--- src/rtl/swap_ctrl.sv ---
// Swap sequencer in front of a 1W/1R async-read register file: passes host
// traffic through when idle, otherwise runs read A / write A<=B / write B<=A.
module swap_ctrl #(
    parameter int unsigned ADDR_W = 7,
    parameter int unsigned DATA_W = 8,
    parameter int unsigned CNT_W  = 16
) (
    input  logic              clk,
    input  logic              rst_n,
    input  logic              swap_start,
    input  logic [ADDR_W-1:0] swap_addr_a,
    input  logic [ADDR_W-1:0] swap_addr_b,
    output logic              swap_busy,
    output logic              swap_done,
    output logic [CNT_W-1:0]  swap_count,
    input  logic              host_we,
    input  logic [ADDR_W-1:0] host_waddr,
    input  logic [DATA_W-1:0] host_wdata,
    input  logic [ADDR_W-1:0] host_raddr,
    output logic [DATA_W-1:0] host_rdata,
    output logic              host_ready,
    output logic              rf_we,
    output logic [ADDR_W-1:0] rf_address_w,
    output logic [DATA_W-1:0] rf_data_w,
    output logic [ADDR_W-1:0] rf_address_r,
    input  logic [DATA_W-1:0] rf_data_r
);

    typedef enum logic [2:0] {
        IDLE = 3'd0,
        RD_A = 3'd1,
        WR_A = 3'd2,
        WR_B = 3'd3,
        DONE = 3'd4
    } state_t;

    state_t            state_q;
    state_t            state_d;
    logic [ADDR_W-1:0] addr_a_q;
    logic [ADDR_W-1:0] addr_b_q;
    logic [DATA_W-1:0] tmp_q;
    logic [CNT_W-1:0]  count_q;
    logic              busy_q;
    logic              done_q;
    logic              ready_q;

    // State register plus status flags registered from the next state
    always_ff @(posedge clk or negedge rst_n) begin
        if (!rst_n) begin
            state_q <= IDLE;
            busy_q  <= 1'b0;
            done_q  <= 1'b0;
            ready_q <= 1'b1;
        end else begin
            state_q <= state_d;
            busy_q  <= (state_d != IDLE);
            done_q  <= (state_d == DONE);
            ready_q <= (state_d == IDLE);
        end
    end

    // Capture swap addresses on acceptance and old A during the read phase
    always_ff @(posedge clk or negedge rst_n) begin
        if (!rst_n) begin
            addr_a_q <= '0;
            addr_b_q <= '0;
            tmp_q    <= '0;
        end else begin
            if ((state_q == IDLE) && swap_start && (swap_addr_a != swap_addr_b)) begin
                addr_a_q <= swap_addr_a;
                addr_b_q <= swap_addr_b;
            end
            if (state_q == RD_A) begin
                tmp_q <= rf_data_r;
            end
        end
    end

    // Saturating count of completed swaps, including a==b no-ops
    always_ff @(posedge clk or negedge rst_n) begin
        if (!rst_n) begin
            count_q <= '0;
        end else if ((state_q == DONE) && (count_q != {CNT_W{1'b1}})) begin
            count_q <= count_q + CNT_W'(1);
        end
    end

    // Next-state and register-file port steering
    always_comb begin
        state_d      = state_q;
        rf_we        = 1'b0;
        rf_address_w = addr_a_q;
        rf_data_w    = tmp_q;
        rf_address_r = addr_a_q;
        case (state_q)
            IDLE: begin
                rf_we        = host_we;
                rf_address_w = host_waddr;
                rf_data_w    = host_wdata;
                rf_address_r = host_raddr;
                if (swap_start) begin
                    state_d = (swap_addr_a == swap_addr_b) ? DONE : RD_A;
                end
            end
            RD_A: begin
                rf_address_r = addr_a_q;
                state_d      = WR_A;
            end
            WR_A: begin
                // Old B flows straight from the async read port into A
                rf_address_r = addr_b_q;
                rf_we        = 1'b1;
                rf_address_w = addr_a_q;
                rf_data_w    = rf_data_r;
                state_d      = WR_B;
            end
            WR_B: begin
                rf_address_r = addr_b_q;
                rf_we        = 1'b1;
                rf_address_w = addr_b_q;
                rf_data_w    = tmp_q;
                state_d      = DONE;
            end
            DONE: begin
                state_d = IDLE;
            end
            default: begin
                state_d = IDLE;
            end
        endcase
    end

    assign swap_busy  = busy_q;
    assign swap_done  = done_q;
    assign host_ready = ready_q;
    assign swap_count = count_q;
    assign host_rdata = rf_data_r;

endmodule
--- config.mk ---
export PLATFORM = ihp-sg13g2
export DESIGN_NAME = swap_ctrl
export DESIGN_NICKNAME = d
export VERILOG_FILES = /design/src/rtl/swap_ctrl.sv
export SDC_FILE = /design/constraint.sdc
export NUM_CORES = 1
export LEC_CHECK = 0
export BUFFER_PORTS_ARGS = -buffer_cell sg13g2_buf_1
export CORE_ASPECT_RATIO = 0.7
export CORE_UTILIZATION = 28
export CTS_CLUSTER_DIAMETER = 30
export DETAILED_ROUTE_END_ITERATION = 8
export RECOVER_POWER = 100
export SLEW_MARGIN = 20
export SYNTH_ARGS = -nofsm -noshare
export SYNTH_HDL_FRONTEND = slang
export SYNTH_SLANG_ARGS = --single-unit
--- constraint.sdc ---
create_clock -name clk -period 1 [get_ports clk]
set_input_delay 0.2 -clock clk [delete_from_list [all_inputs] [get_ports clk]]
set_output_delay 0.2 -clock clk [all_outputs]
set_load 0.01 [all_outputs]
==> flow_metrics.tcl, run 1 <==
set metrics [dict create \
    status "finished, violations left" \
    violations "setup timing" \
    taps 0 \
    crit_path_end_kind "output pin" \
    antenna_found_initial 0 \
    cts.htree.levels 3 \
    hold_path_class "in2reg" \
    power_uw 8790 \
    synth_most_common_cell "dfrbpq_1" \
    fp.dieW_um 187 \
    placement.io_buffers 97 \
    p_leak_uw 0.602 \
    crit_type "reg2out" \
    chipHeight_um 141 \
    route.vias.total 2527 \
    critical-path-max-stage-delay_ns 0.19 \
    final_nets 508 \
    drt_first_pass_iters 4 \
    area_growth_pct 43.8 \
    io_pins 98 \
    fin_crit_ns 1.22 \
    syn_nets 326 \
    drc 0 \
    max_cap_viol_count 0 \
    power.density_nw_per_um2 1350 \
    max_slew_margin 0.910 \
    path_common_cell "buf_8" \
    track_usage 0.0584 \
    startpoint "state_q[0]$_DFF_PN0_" \
    wl_per_cell_um 24.6 \
    viasPerCell 5.43 \
    clk_pin_slew_worst_paths_ns 0.03 \
    critical_path_buf_inv_count 4 \
    dp_hpwl_um 9080 \
    avgSynthCellArea_um2 16.3 \
    ff2ff_setup_slack_ns -0.12 \
    rows 27 \
    arrival_ns 1.02 \
    path_cells "buf_8 > nor2_2 > buf_8 > buf_16 > a22oi_1 > o21ai_1 > a21o_1 > buf_2" \
    synth_ff_type "dfrbpq_1" \
    clk_latency_ns 0.18 \
    grt_pass1_wl_um 17600 \
    cts_buffers 9 \
    ys_ff_latch 43 \
    setup_tns_ns -5.30 \
    cp.depth 8 \
    start_util 0.293 \
    drt_iter0_drc 92 \
    setup_violations 48 \
    synth_top_cell_by_area "dfrbpq_1" \
    rsz0062_at_grt "yes" \
    wl_metal2_um 5630 \
    period_share 1.22 \
    ys_types 25 \
    die_area_um2 26500 \
    crit_family "buffers and inverters" \
    cts_tree "done" \
    yosysSeqAreaShare 0.465 \
    dr_wl_metal4_um 82 \
    grt_max_degree 9 \
    synth_top_area_share 0.465 \
    dp_cells 430 \
    hold_buffers 0 \
    fin_skew_ns 0.00326 \
    worst_pin_slew_ns 0.227 \
    gp_congestion 0.559 \
    ant_nets 0 \
    cp_max_fo 8 \
    layout_setup_ws_ns -0.220 \
    wl_metal3_um 5720 \
    slew_violations 0 \
    clock-sinks 43 \
    wl_um 11400 \
    cp_slowest_cell "dfrbpq_2" \
    syn_inst 278 \
    drive_above_1_share 0.200 \
    synth_warnings 1 \
    reg2reg_depth 7 \
    grt_pass1_vias 2732 \
    holdWs_ns 0.235 \
    critPathLaunchType "flop" \
    vdd_drop_max_v 0.0198 \
    antenna_cells 0 \
    required_ns 0.80 \
    grt_overflow_total 0 \
    core_area_um2 15500 \
    hold_viol 0 \
    syn-cell-area_um2 4530 \
    drv_fanout 0 \
    fmax_ghz 0.819 \
    crit_path_end "rf_address_w[6]" \
    instances_no_fill 465 \
    synth_area_leaders "dfrbpq_1 46%, mux2_1 10%, o21ai_1 6.2%" \
    r2r-end "swap_count[13]$_DFFE_PN0P_" \
    yosys-top-cells-count "43 x dfrbpq_1, 31 x o21ai_1, 29 x nand2_1" \
    cts_buffer_depth 2 \
    cts_root_buffer "buf_8" \
    r2r_start "state_q[0]$_DFF_PN0_" \
]
==> flip-flops by register name, indices dropped and copies added (netlist names) <==
name,flops
swap_count,16
state_q,2
swap_done,1
addr_b_q,7
host_ready,1
tmp_q,8
addr_a_q,7
swap_busy,1
==> layer usage <==
layer   vias to the layer above  GRT usage  part of all wire
Metal1                     1372          -                 -
Metal3                       18      0.107              0.50
Metal5                        -          0                 0
Metal4                        0          0            0.0072
Metal2                     1137      0.128              0.49
==> through the flow <==
step	utilization	worst slack, ns	area (um2)
after floorplan	-	-0.0823	4600
after global placement	0.377	-0.231	5840
after detailed placement	0.377	-0.363	5840
after CTS	0.417	-0.210	6450
after global routing	0.421	-0.276	6520
final	0.421	-0.220	6520
==> worst register-to-register path, delay by kind of cell, from the launching register on <==
family | cells | stage delay, ns
buffers and inverters | 3 | 0.27
DFF | 1 | 0.19
muxes | 1 | 0.17
and+or+nand+nor | 3 | 0.38
==> logic make-up after synthesis <==
family,after synthesis,share of synthesized area
compound gates,76,0.168
simple gates,75,0.146
flops,43,0.465
buf+inv,42,0.0672
mux,25,0.100
xor+xnor,17,0.0544
==> area by class of cell <==
class                           instances  area, um2
Sequential cell                        43       2120
Clock inverter                          5       27.2
Multi-Input combinational cell        193       2230
Timing Repair Buffer                  195       1820
Clock buffer                           11        227
Fill cell                             947       8960
Inverter                               18       99.8
==> layout by cell type, fill, tap and decap left out, types with 13 or more instances in the layout <==
| master | Yosys | routed |
|---|---|---|
| buf_2 | 2 | 33 |
| xnor2_1 | 13 | 13 |
| a22oi_1 | 21 | 21 |
| buf_1 | 18 | 140 |
| o21ai_1 | 31 | 31 |
| nand2_1 | 29 | 28 |
| buf_8 | 0 | 24 |
| dfrbpq_1 | 43 | 36 |
| a21oi_1 | 15 | 14 |
| mux2_1 | 25 | 25 |
| inv_1 | 18 | 22 |
==> what timing repair did <==
action,CTS,global route
endpoints found under the setup margin,49,53
pin swaps,21,16
gates cloned,0,0
gates resized for setup,56,10
setup buffers,13,8
==> worst min-delay path by stage <==
stage	startpoint	endpoint	slack [ns]	depth (start not counted)
global placement	tmp_q[2]$_DFFE_PN0P_	tmp_q[2]$_DFFE_PN0P_	0.31	1
floorplan	swap_count[10]$_DFFE_PN0P_	swap_count[10]$_DFFE_PN0P_	0.27	1
global route	rf_data_r[3]	tmp_q[3]$_DFFE_PN0P_	0.23	2
detailed placement	tmp_q[2]$_DFFE_PN0P_	tmp_q[2]$_DFFE_PN0P_	0.31	1
finish	swap_addr_b[1]	addr_b_q[1]$_DFFE_PN0P_	0.24	2
CTS	rf_data_r[6]	tmp_q[6]$_DFFE_PN0P_	0.23	2
==> where the power goes <==
group | internal, uW | switching [uW] | total (uW)
sequential | 3190 | 326 | 3510
clock | 699 | 471 | 1170
combinational | 2190 | 1920 | 4110
Note: power is estimated with default switching activity, not from simulation.
==> run 2: changes to the inputs <==
Settings changed: ABC_AREA from default to 1, CORE_UTILIZATION 28 to 45, PLACE_DENSITY from default to 0.77.
==> flow_metrics.tcl, run 2 <==
set metrics [dict create \
    rsz0062_at_grt "yes" \
    syn-cell-area_um2 4210 \
    clock-sinks 43 \
    start_util 0.460 \
    p_leak_uw 0.217 \
    max_cap_viol_count 0 \
    ys_types 24 \
    status "finished, violations left" \
    slew_violations 0 \
    track_usage 0.0858 \
    yosys-top-cells-count "69 x nand2_1, 43 x dfrbpq_1, 35 x inv_1" \
    dp_cells 451 \
    synth_top_cell_by_area "dfrbpq_1" \
    avgSynthCellArea_um2 14.8 \
    crit_type "reg2reg" \
    ant_nets 0 \
    cts_tree "done" \
    cts_root_buffer "buf_4" \
    power.density_nw_per_um2 1270 \
    ys_ff_latch 43 \
    final_nets 544 \
    chipHeight_um 116 \
    wl_um 11400 \
    wl_metal3_um 4900 \
    syn_inst 285 \
    arrival_ns 1.57 \
    grt_pass1_vias 2742 \
    clk_pin_slew_worst_paths_ns 0.04 \
    syn_nets 333 \
    synth_area_leaders "dfrbpq_1 50%, nand2_1 12%, o21ai_1 5.2%" \
    hold_path_class "in2reg" \
    viasPerCell 5.29 \
    grt_pass1_wl_um 17300 \
    synth_warnings 1 \
    drt_first_pass_iters 4 \
    final_cell_mix "163 x buf_1, 39 x dfrbpq_1, 38 x nand2_1" \
    core_area_um2 9140 \
    fp.dieW_um 151 \
    fin_crit_ns 1.47 \
    power_uw 8160 \
    drt_iter0_drc 121 \
    final_common_cell "buf_1" \
    dr_wl_metal4_um 363 \
    place_ws_ns -0.333 \
    hold_viol 0 \
    synth_most_common_cell "nand2_1" \
    cts.htree.levels 3 \
    fmax_ghz 0.681 \
    wl_metal2_um 6180 \
    grt_max_degree 9 \
    drive_above_1_share 0.251 \
    post-route-util 0.701 \
    setup_violations 56 \
    fin_skew_ns 0.00424 \
    drv_fanout 0 \
    critPathLaunchType "flop" \
    worst_pin_slew_ns 0.241 \
    taps 0 \
    area_growth_pct 52.3 \
    yosysSeqAreaShare 0.500 \
    rows 21 \
    cts_buffer_depth 2 \
    route.vias.total 2652 \
    vdd_drop_max_v 0.0192 \
    dp_hpwl_um 8400 \
    die_area_um2 17500 \
    instances_no_fill 501 \
    crit_path_end_kind "flop" \
    cts_buffers 9 \
    wl_per_cell_um 22.8 \
    drc 0 \
    antenna_cells 0 \
    grt_overflow_total 0 \
    layout_setup_ws_ns -0.468 \
    placement.io_buffers 97 \
    gp_congestion 0.564 \
    period_share 1.47 \
    cp_max_fo 6 \
    synth_top_area_share 0.500 \
    violations "setup timing" \
    largest_reg_flops 16 \
    antenna_found_initial 0 \
    io_pins 98 \
    required_ns 1.10 \
    max_slew_margin 0.904 \
    clk_latency_ns 0.23 \
    synth_ff_type "dfrbpq_1" \
]
==> run 2: layout make-up <==
cell class / instances / area [um2]
Timing Repair Buffer: 214 / 1930
Clock inverter: 5 / 27.2
Fill cell: 436 / 2730
Multi-Input combinational cell: 192 / 1960
Sequential cell: 43 / 2110
Clock buffer: 11 / 145
Inverter: 36 / 230
==> run 2: per-layer routing <==
layer	vias to the layer above	part of all wire	GRT usage
Metal4	0	0.032	0.00407
Metal5	-	0	0
Metal3	68	0.43	0.133
Metal2	1195	0.54	0.215
Metal1	1389	-	-
==> run 2: report_power, final <==
| group | internal, uW | switching [uW] | total (uW) |
|---|---|---|---|
| Clock | 368 | 399 | 767 |
| Combinational | 2070 | 1920 | 4000 |
| Sequential | 3150 | 248 | 3400 |
==> run 2: worst max-delay path: stages, from the launching register on <==
cell	delay, ns
dfrbpq_2	0.20
nand2_2	0.06
nor3_2	0.10
nand4_1	0.15
buf_1	0.11
nor3_2	0.08
nand3_1	0.11
buf_4	0.11
nor3_2	0.16
inv_2	0.11
nand2b_1	0.07
xnor2_1	0.09
==> run 2: repair_timing <==
item                       CTS  global route
resized for setup           58            40
hold buffers                 0             0
setup buffers               32            10
pin swaps                   28            15
setup endpoints to repair   54            65
==> run 2: cells by family (layout without fill, tap and decap cells) <==
group | Yosys count | in the layout | synth area share
and+or+nand+nor | 131 | 131 | 0.257
buffers and inverters | 50 | 266 | 0.0711
AOI/OAI and AO/OA | 43 | 43 | 0.0999
DFF | 43 | 43 | 0.500
muxes | 11 | 11 | 0.0474
xor gates and xnor gates | 7 | 7 | 0.0241
==> run 2: final timing paths <==
check                                     startpoint                         end  slack, ns  cells after the start
setup / recovery           swap_count[0]$_DFFE_PN0P_   swap_count[6]$_DFFE_PN0P_      -0.47                     11
min in group asynchronous                      rst_n  swap_count[15]$_DFFE_PN0P_       0.25                      1
hold / removal                          rf_data_r[0]        tmp_q[0]$_DFFE_PN0P_       0.20                      2
hold reg to reg              addr_b_q[1]$_DFFE_PN0P_     addr_b_q[1]$_DFFE_PN0P_       0.30                      2
setup reg to reg           swap_count[0]$_DFFE_PN0P_   swap_count[6]$_DFFE_PN0P_      -0.47                     11
max in group asynchronous                      rst_n        tmp_q[7]$_DFFE_PN0P_       0.21                      3
==> run 2: per-stage QoR <==
stage / area, um2 / TNS [ns] / hold WS (ns)
final: 6410 / -16.13 / 0.197
after global routing: 6410 / -21.20 / 0.195
after CTS: 6240 / -12.82 / 0.181
after detailed placement: 5660 / -9.82 / 0.291
after global placement: 5660 / -7.46 / 0.290
after floorplan: 4340 / -6.61 / 0.277
==> run 3: changes to the inputs <==
Settings changed: CORE_UTILIZATION 45 to 31, PLACE_DENSITY 0.77 to default.
==> flow_metrics.tcl, run 3 (same netlist as run 2, synthesis figures left out) <==
set metrics [dict create \
    cts.htree.levels 3 \
    fin_skew_ns 0.00261 \
    fin_crit_ns 1.41 \
    route.vias.total 2493 \
    cts_tree "done" \
    period_share 1.41 \
    critPathLaunchType "flop" \
    violations "setup timing" \
    crit_path_end_kind "flop" \
    track_usage 0.0637 \
    wl_metal3_um 5080 \
    start_util 0.321 \
    grt_max_degree 9 \
    grt_pass1_vias 2571 \
    hold_viol 0 \
    antenna_cells 0 \
    dp_cells 450 \
    hold_buffers 0 \
    slew_violations 0 \
    rsz0062_at_grt "yes" \
    cp_slowest_cell "dfrbpq_2" \
    worst_pin_slew_ns 0.228 \
    setup_violations 56 \
    fp.dieW_um 174 \
    layout_setup_ws_ns -0.407 \
    clock-sinks 43 \
    cts_buffer_depth 2 \
    taps 0 \
    grt_pass1_wl_um 16700 \
    drive_above_1_share 0.264 \
    p_leak_uw 0.452 \
    die_area_um2 23100 \
    vdd_drop_max_v 0.0139 \
    clk_latency_ns 0.17 \
    drv_fanout 0 \
    dp_hpwl_um 8830 \
    chipHeight_um 132 \
    holdWs_ns 0.255 \
    gp_congestion 0.582 \
    instances_no_fill 485 \
    viasPerCell 5.14 \
    max_slew_margin 0.909 \
    final_nets 530 \
    critical_path_buf_inv_count 4 \
    path_common_cell "nor3_2" \
    clk_pin_slew_worst_paths_ns 0.03 \
    drc 0 \
    hold_path_class "in2reg" \
    required_ns 1.05 \
    core_area_um2 13100 \
    wl_um 11000 \
    cp_max_fo 6 \
    arrival_ns 1.45 \
    drt_iter0_drc 105 \
    drt_first_pass_iters 4 \
    critical-path-max-stage-delay_ns 0.19 \
    max_cap_viol_count 0 \
    crit_family "simple AND/OR/NAND/NOR gates" \
    cts_root_buffer "buf_8" \
    power_uw 8450 \
    final_cell_mix "146 x buf_1, 40 x nand2_1, 38 x dfrbpq_1" \
    wl_per_cell_um 22.7 \
    path_cells "nand2_2 > nor3_2 > nand4_1 > buf_2 > nor3_2 > nand3_1 > buf_4 > nor3_2 > inv_2 > buf_1 > nand3_1 > xnor2_1" \
    wl_metal2_um 5770 \
    post-route-util 0.488 \
    rows 25 \
    dr_wl_metal4_um 166 \
    power.density_nw_per_um2 1320 \
    grt_overflow_total 0 \
    crit_type "reg2reg" \
    antenna_found_initial 0 \
    cts_buffers 9 \
    fmax_ghz 0.711 \
    largest_reg_flops 16 \
    area_growth_pct 52.0 \
    final_common_cell "buf_1" \
    status "finished, violations left" \
    ant_nets 0 \
    placement.io_buffers 97 \
    io_pins 98 \
]
==> run 3: worst paths after layout <==
kind                                            from                    endpoint  slack (ns)  cells after the start
setup / recovery           swap_count[0]$_DFFE_PN0P_   swap_count[1]$_DFFE_PN0P_       -0.41                     12
hold / removal                          rf_data_r[3]        tmp_q[3]$_DFFE_PN0P_        0.26                      2
setup reg to reg           swap_count[0]$_DFFE_PN0P_   swap_count[1]$_DFFE_PN0P_       -0.41                     12
hold reg to reg              addr_b_q[2]$_DFFE_PN0P_     addr_b_q[2]$_DFFE_PN0P_        0.31                      2
max in group asynchronous                      rst_n  swap_count[11]$_DFFE_PN0P_        0.14                      3
min in group asynchronous                      rst_n     addr_a_q[0]$_DFFE_PN0P_        0.31                      1
==> run 3: layer usage <==
metal	share of wire	global-route usage	vias to the layer above
Metal5	0	0	-
Metal4	0.015	0	2
Metal3	0.46	0.107	40
Metal2	0.52	0.153	1090
Metal1	-	-	1361
==> run 3: through the flow <==
stage               cell area (um2)  worst slack [ns]  TNS, ns
finish                         6400            -0.407   -11.81
global placement               5680            -0.261    -8.07
detailed placement             5680            -0.378   -10.29
CTS                            6300            -0.387   -10.46
floorplan                      4340            -0.437    -6.61
global route                   6400            -0.538   -17.07
==> run 3: worst reg2reg max path: stages, from the launching register on <==
cell and delay (ns):
dfrbpq_2 0.19, nand2_2 0.06, nor3_2 0.10, nand4_1 0.12, buf_2 0.11, nor3_2 0.08
nand3_1 0.09, buf_4 0.10, nor3_2 0.15, inv_2 0.08, buf_1 0.08, nand3_1 0.04
xnor2_1 0.09
==> run 3: repair_timing <==
item                       CTS  global route
resized for setup           71            23
setup buffers               17            13
pin swaps                   20            21
setup endpoints to repair   56            57
==> run 3: power breakdown <==
| part | switching (uW) | internal [uW] | total, uW |
|---|---|---|---|
| Clock | 444 | 676 | 1120 |
| Sequential | 267 | 3170 | 3430 |
| Combinational | 1840 | 2060 | 3890 |
| Total | 2550 | 5900 | 8450 |
==> run 3: final cells by class <==
class                   count  area, um2
fillers                   824       6710
clock inverters             5       27.2
flip-flops and latches     43       2120
clock buffers               9        212
inverters                  36        223
repair buffers            200       1850
multi-input cells         192       1980
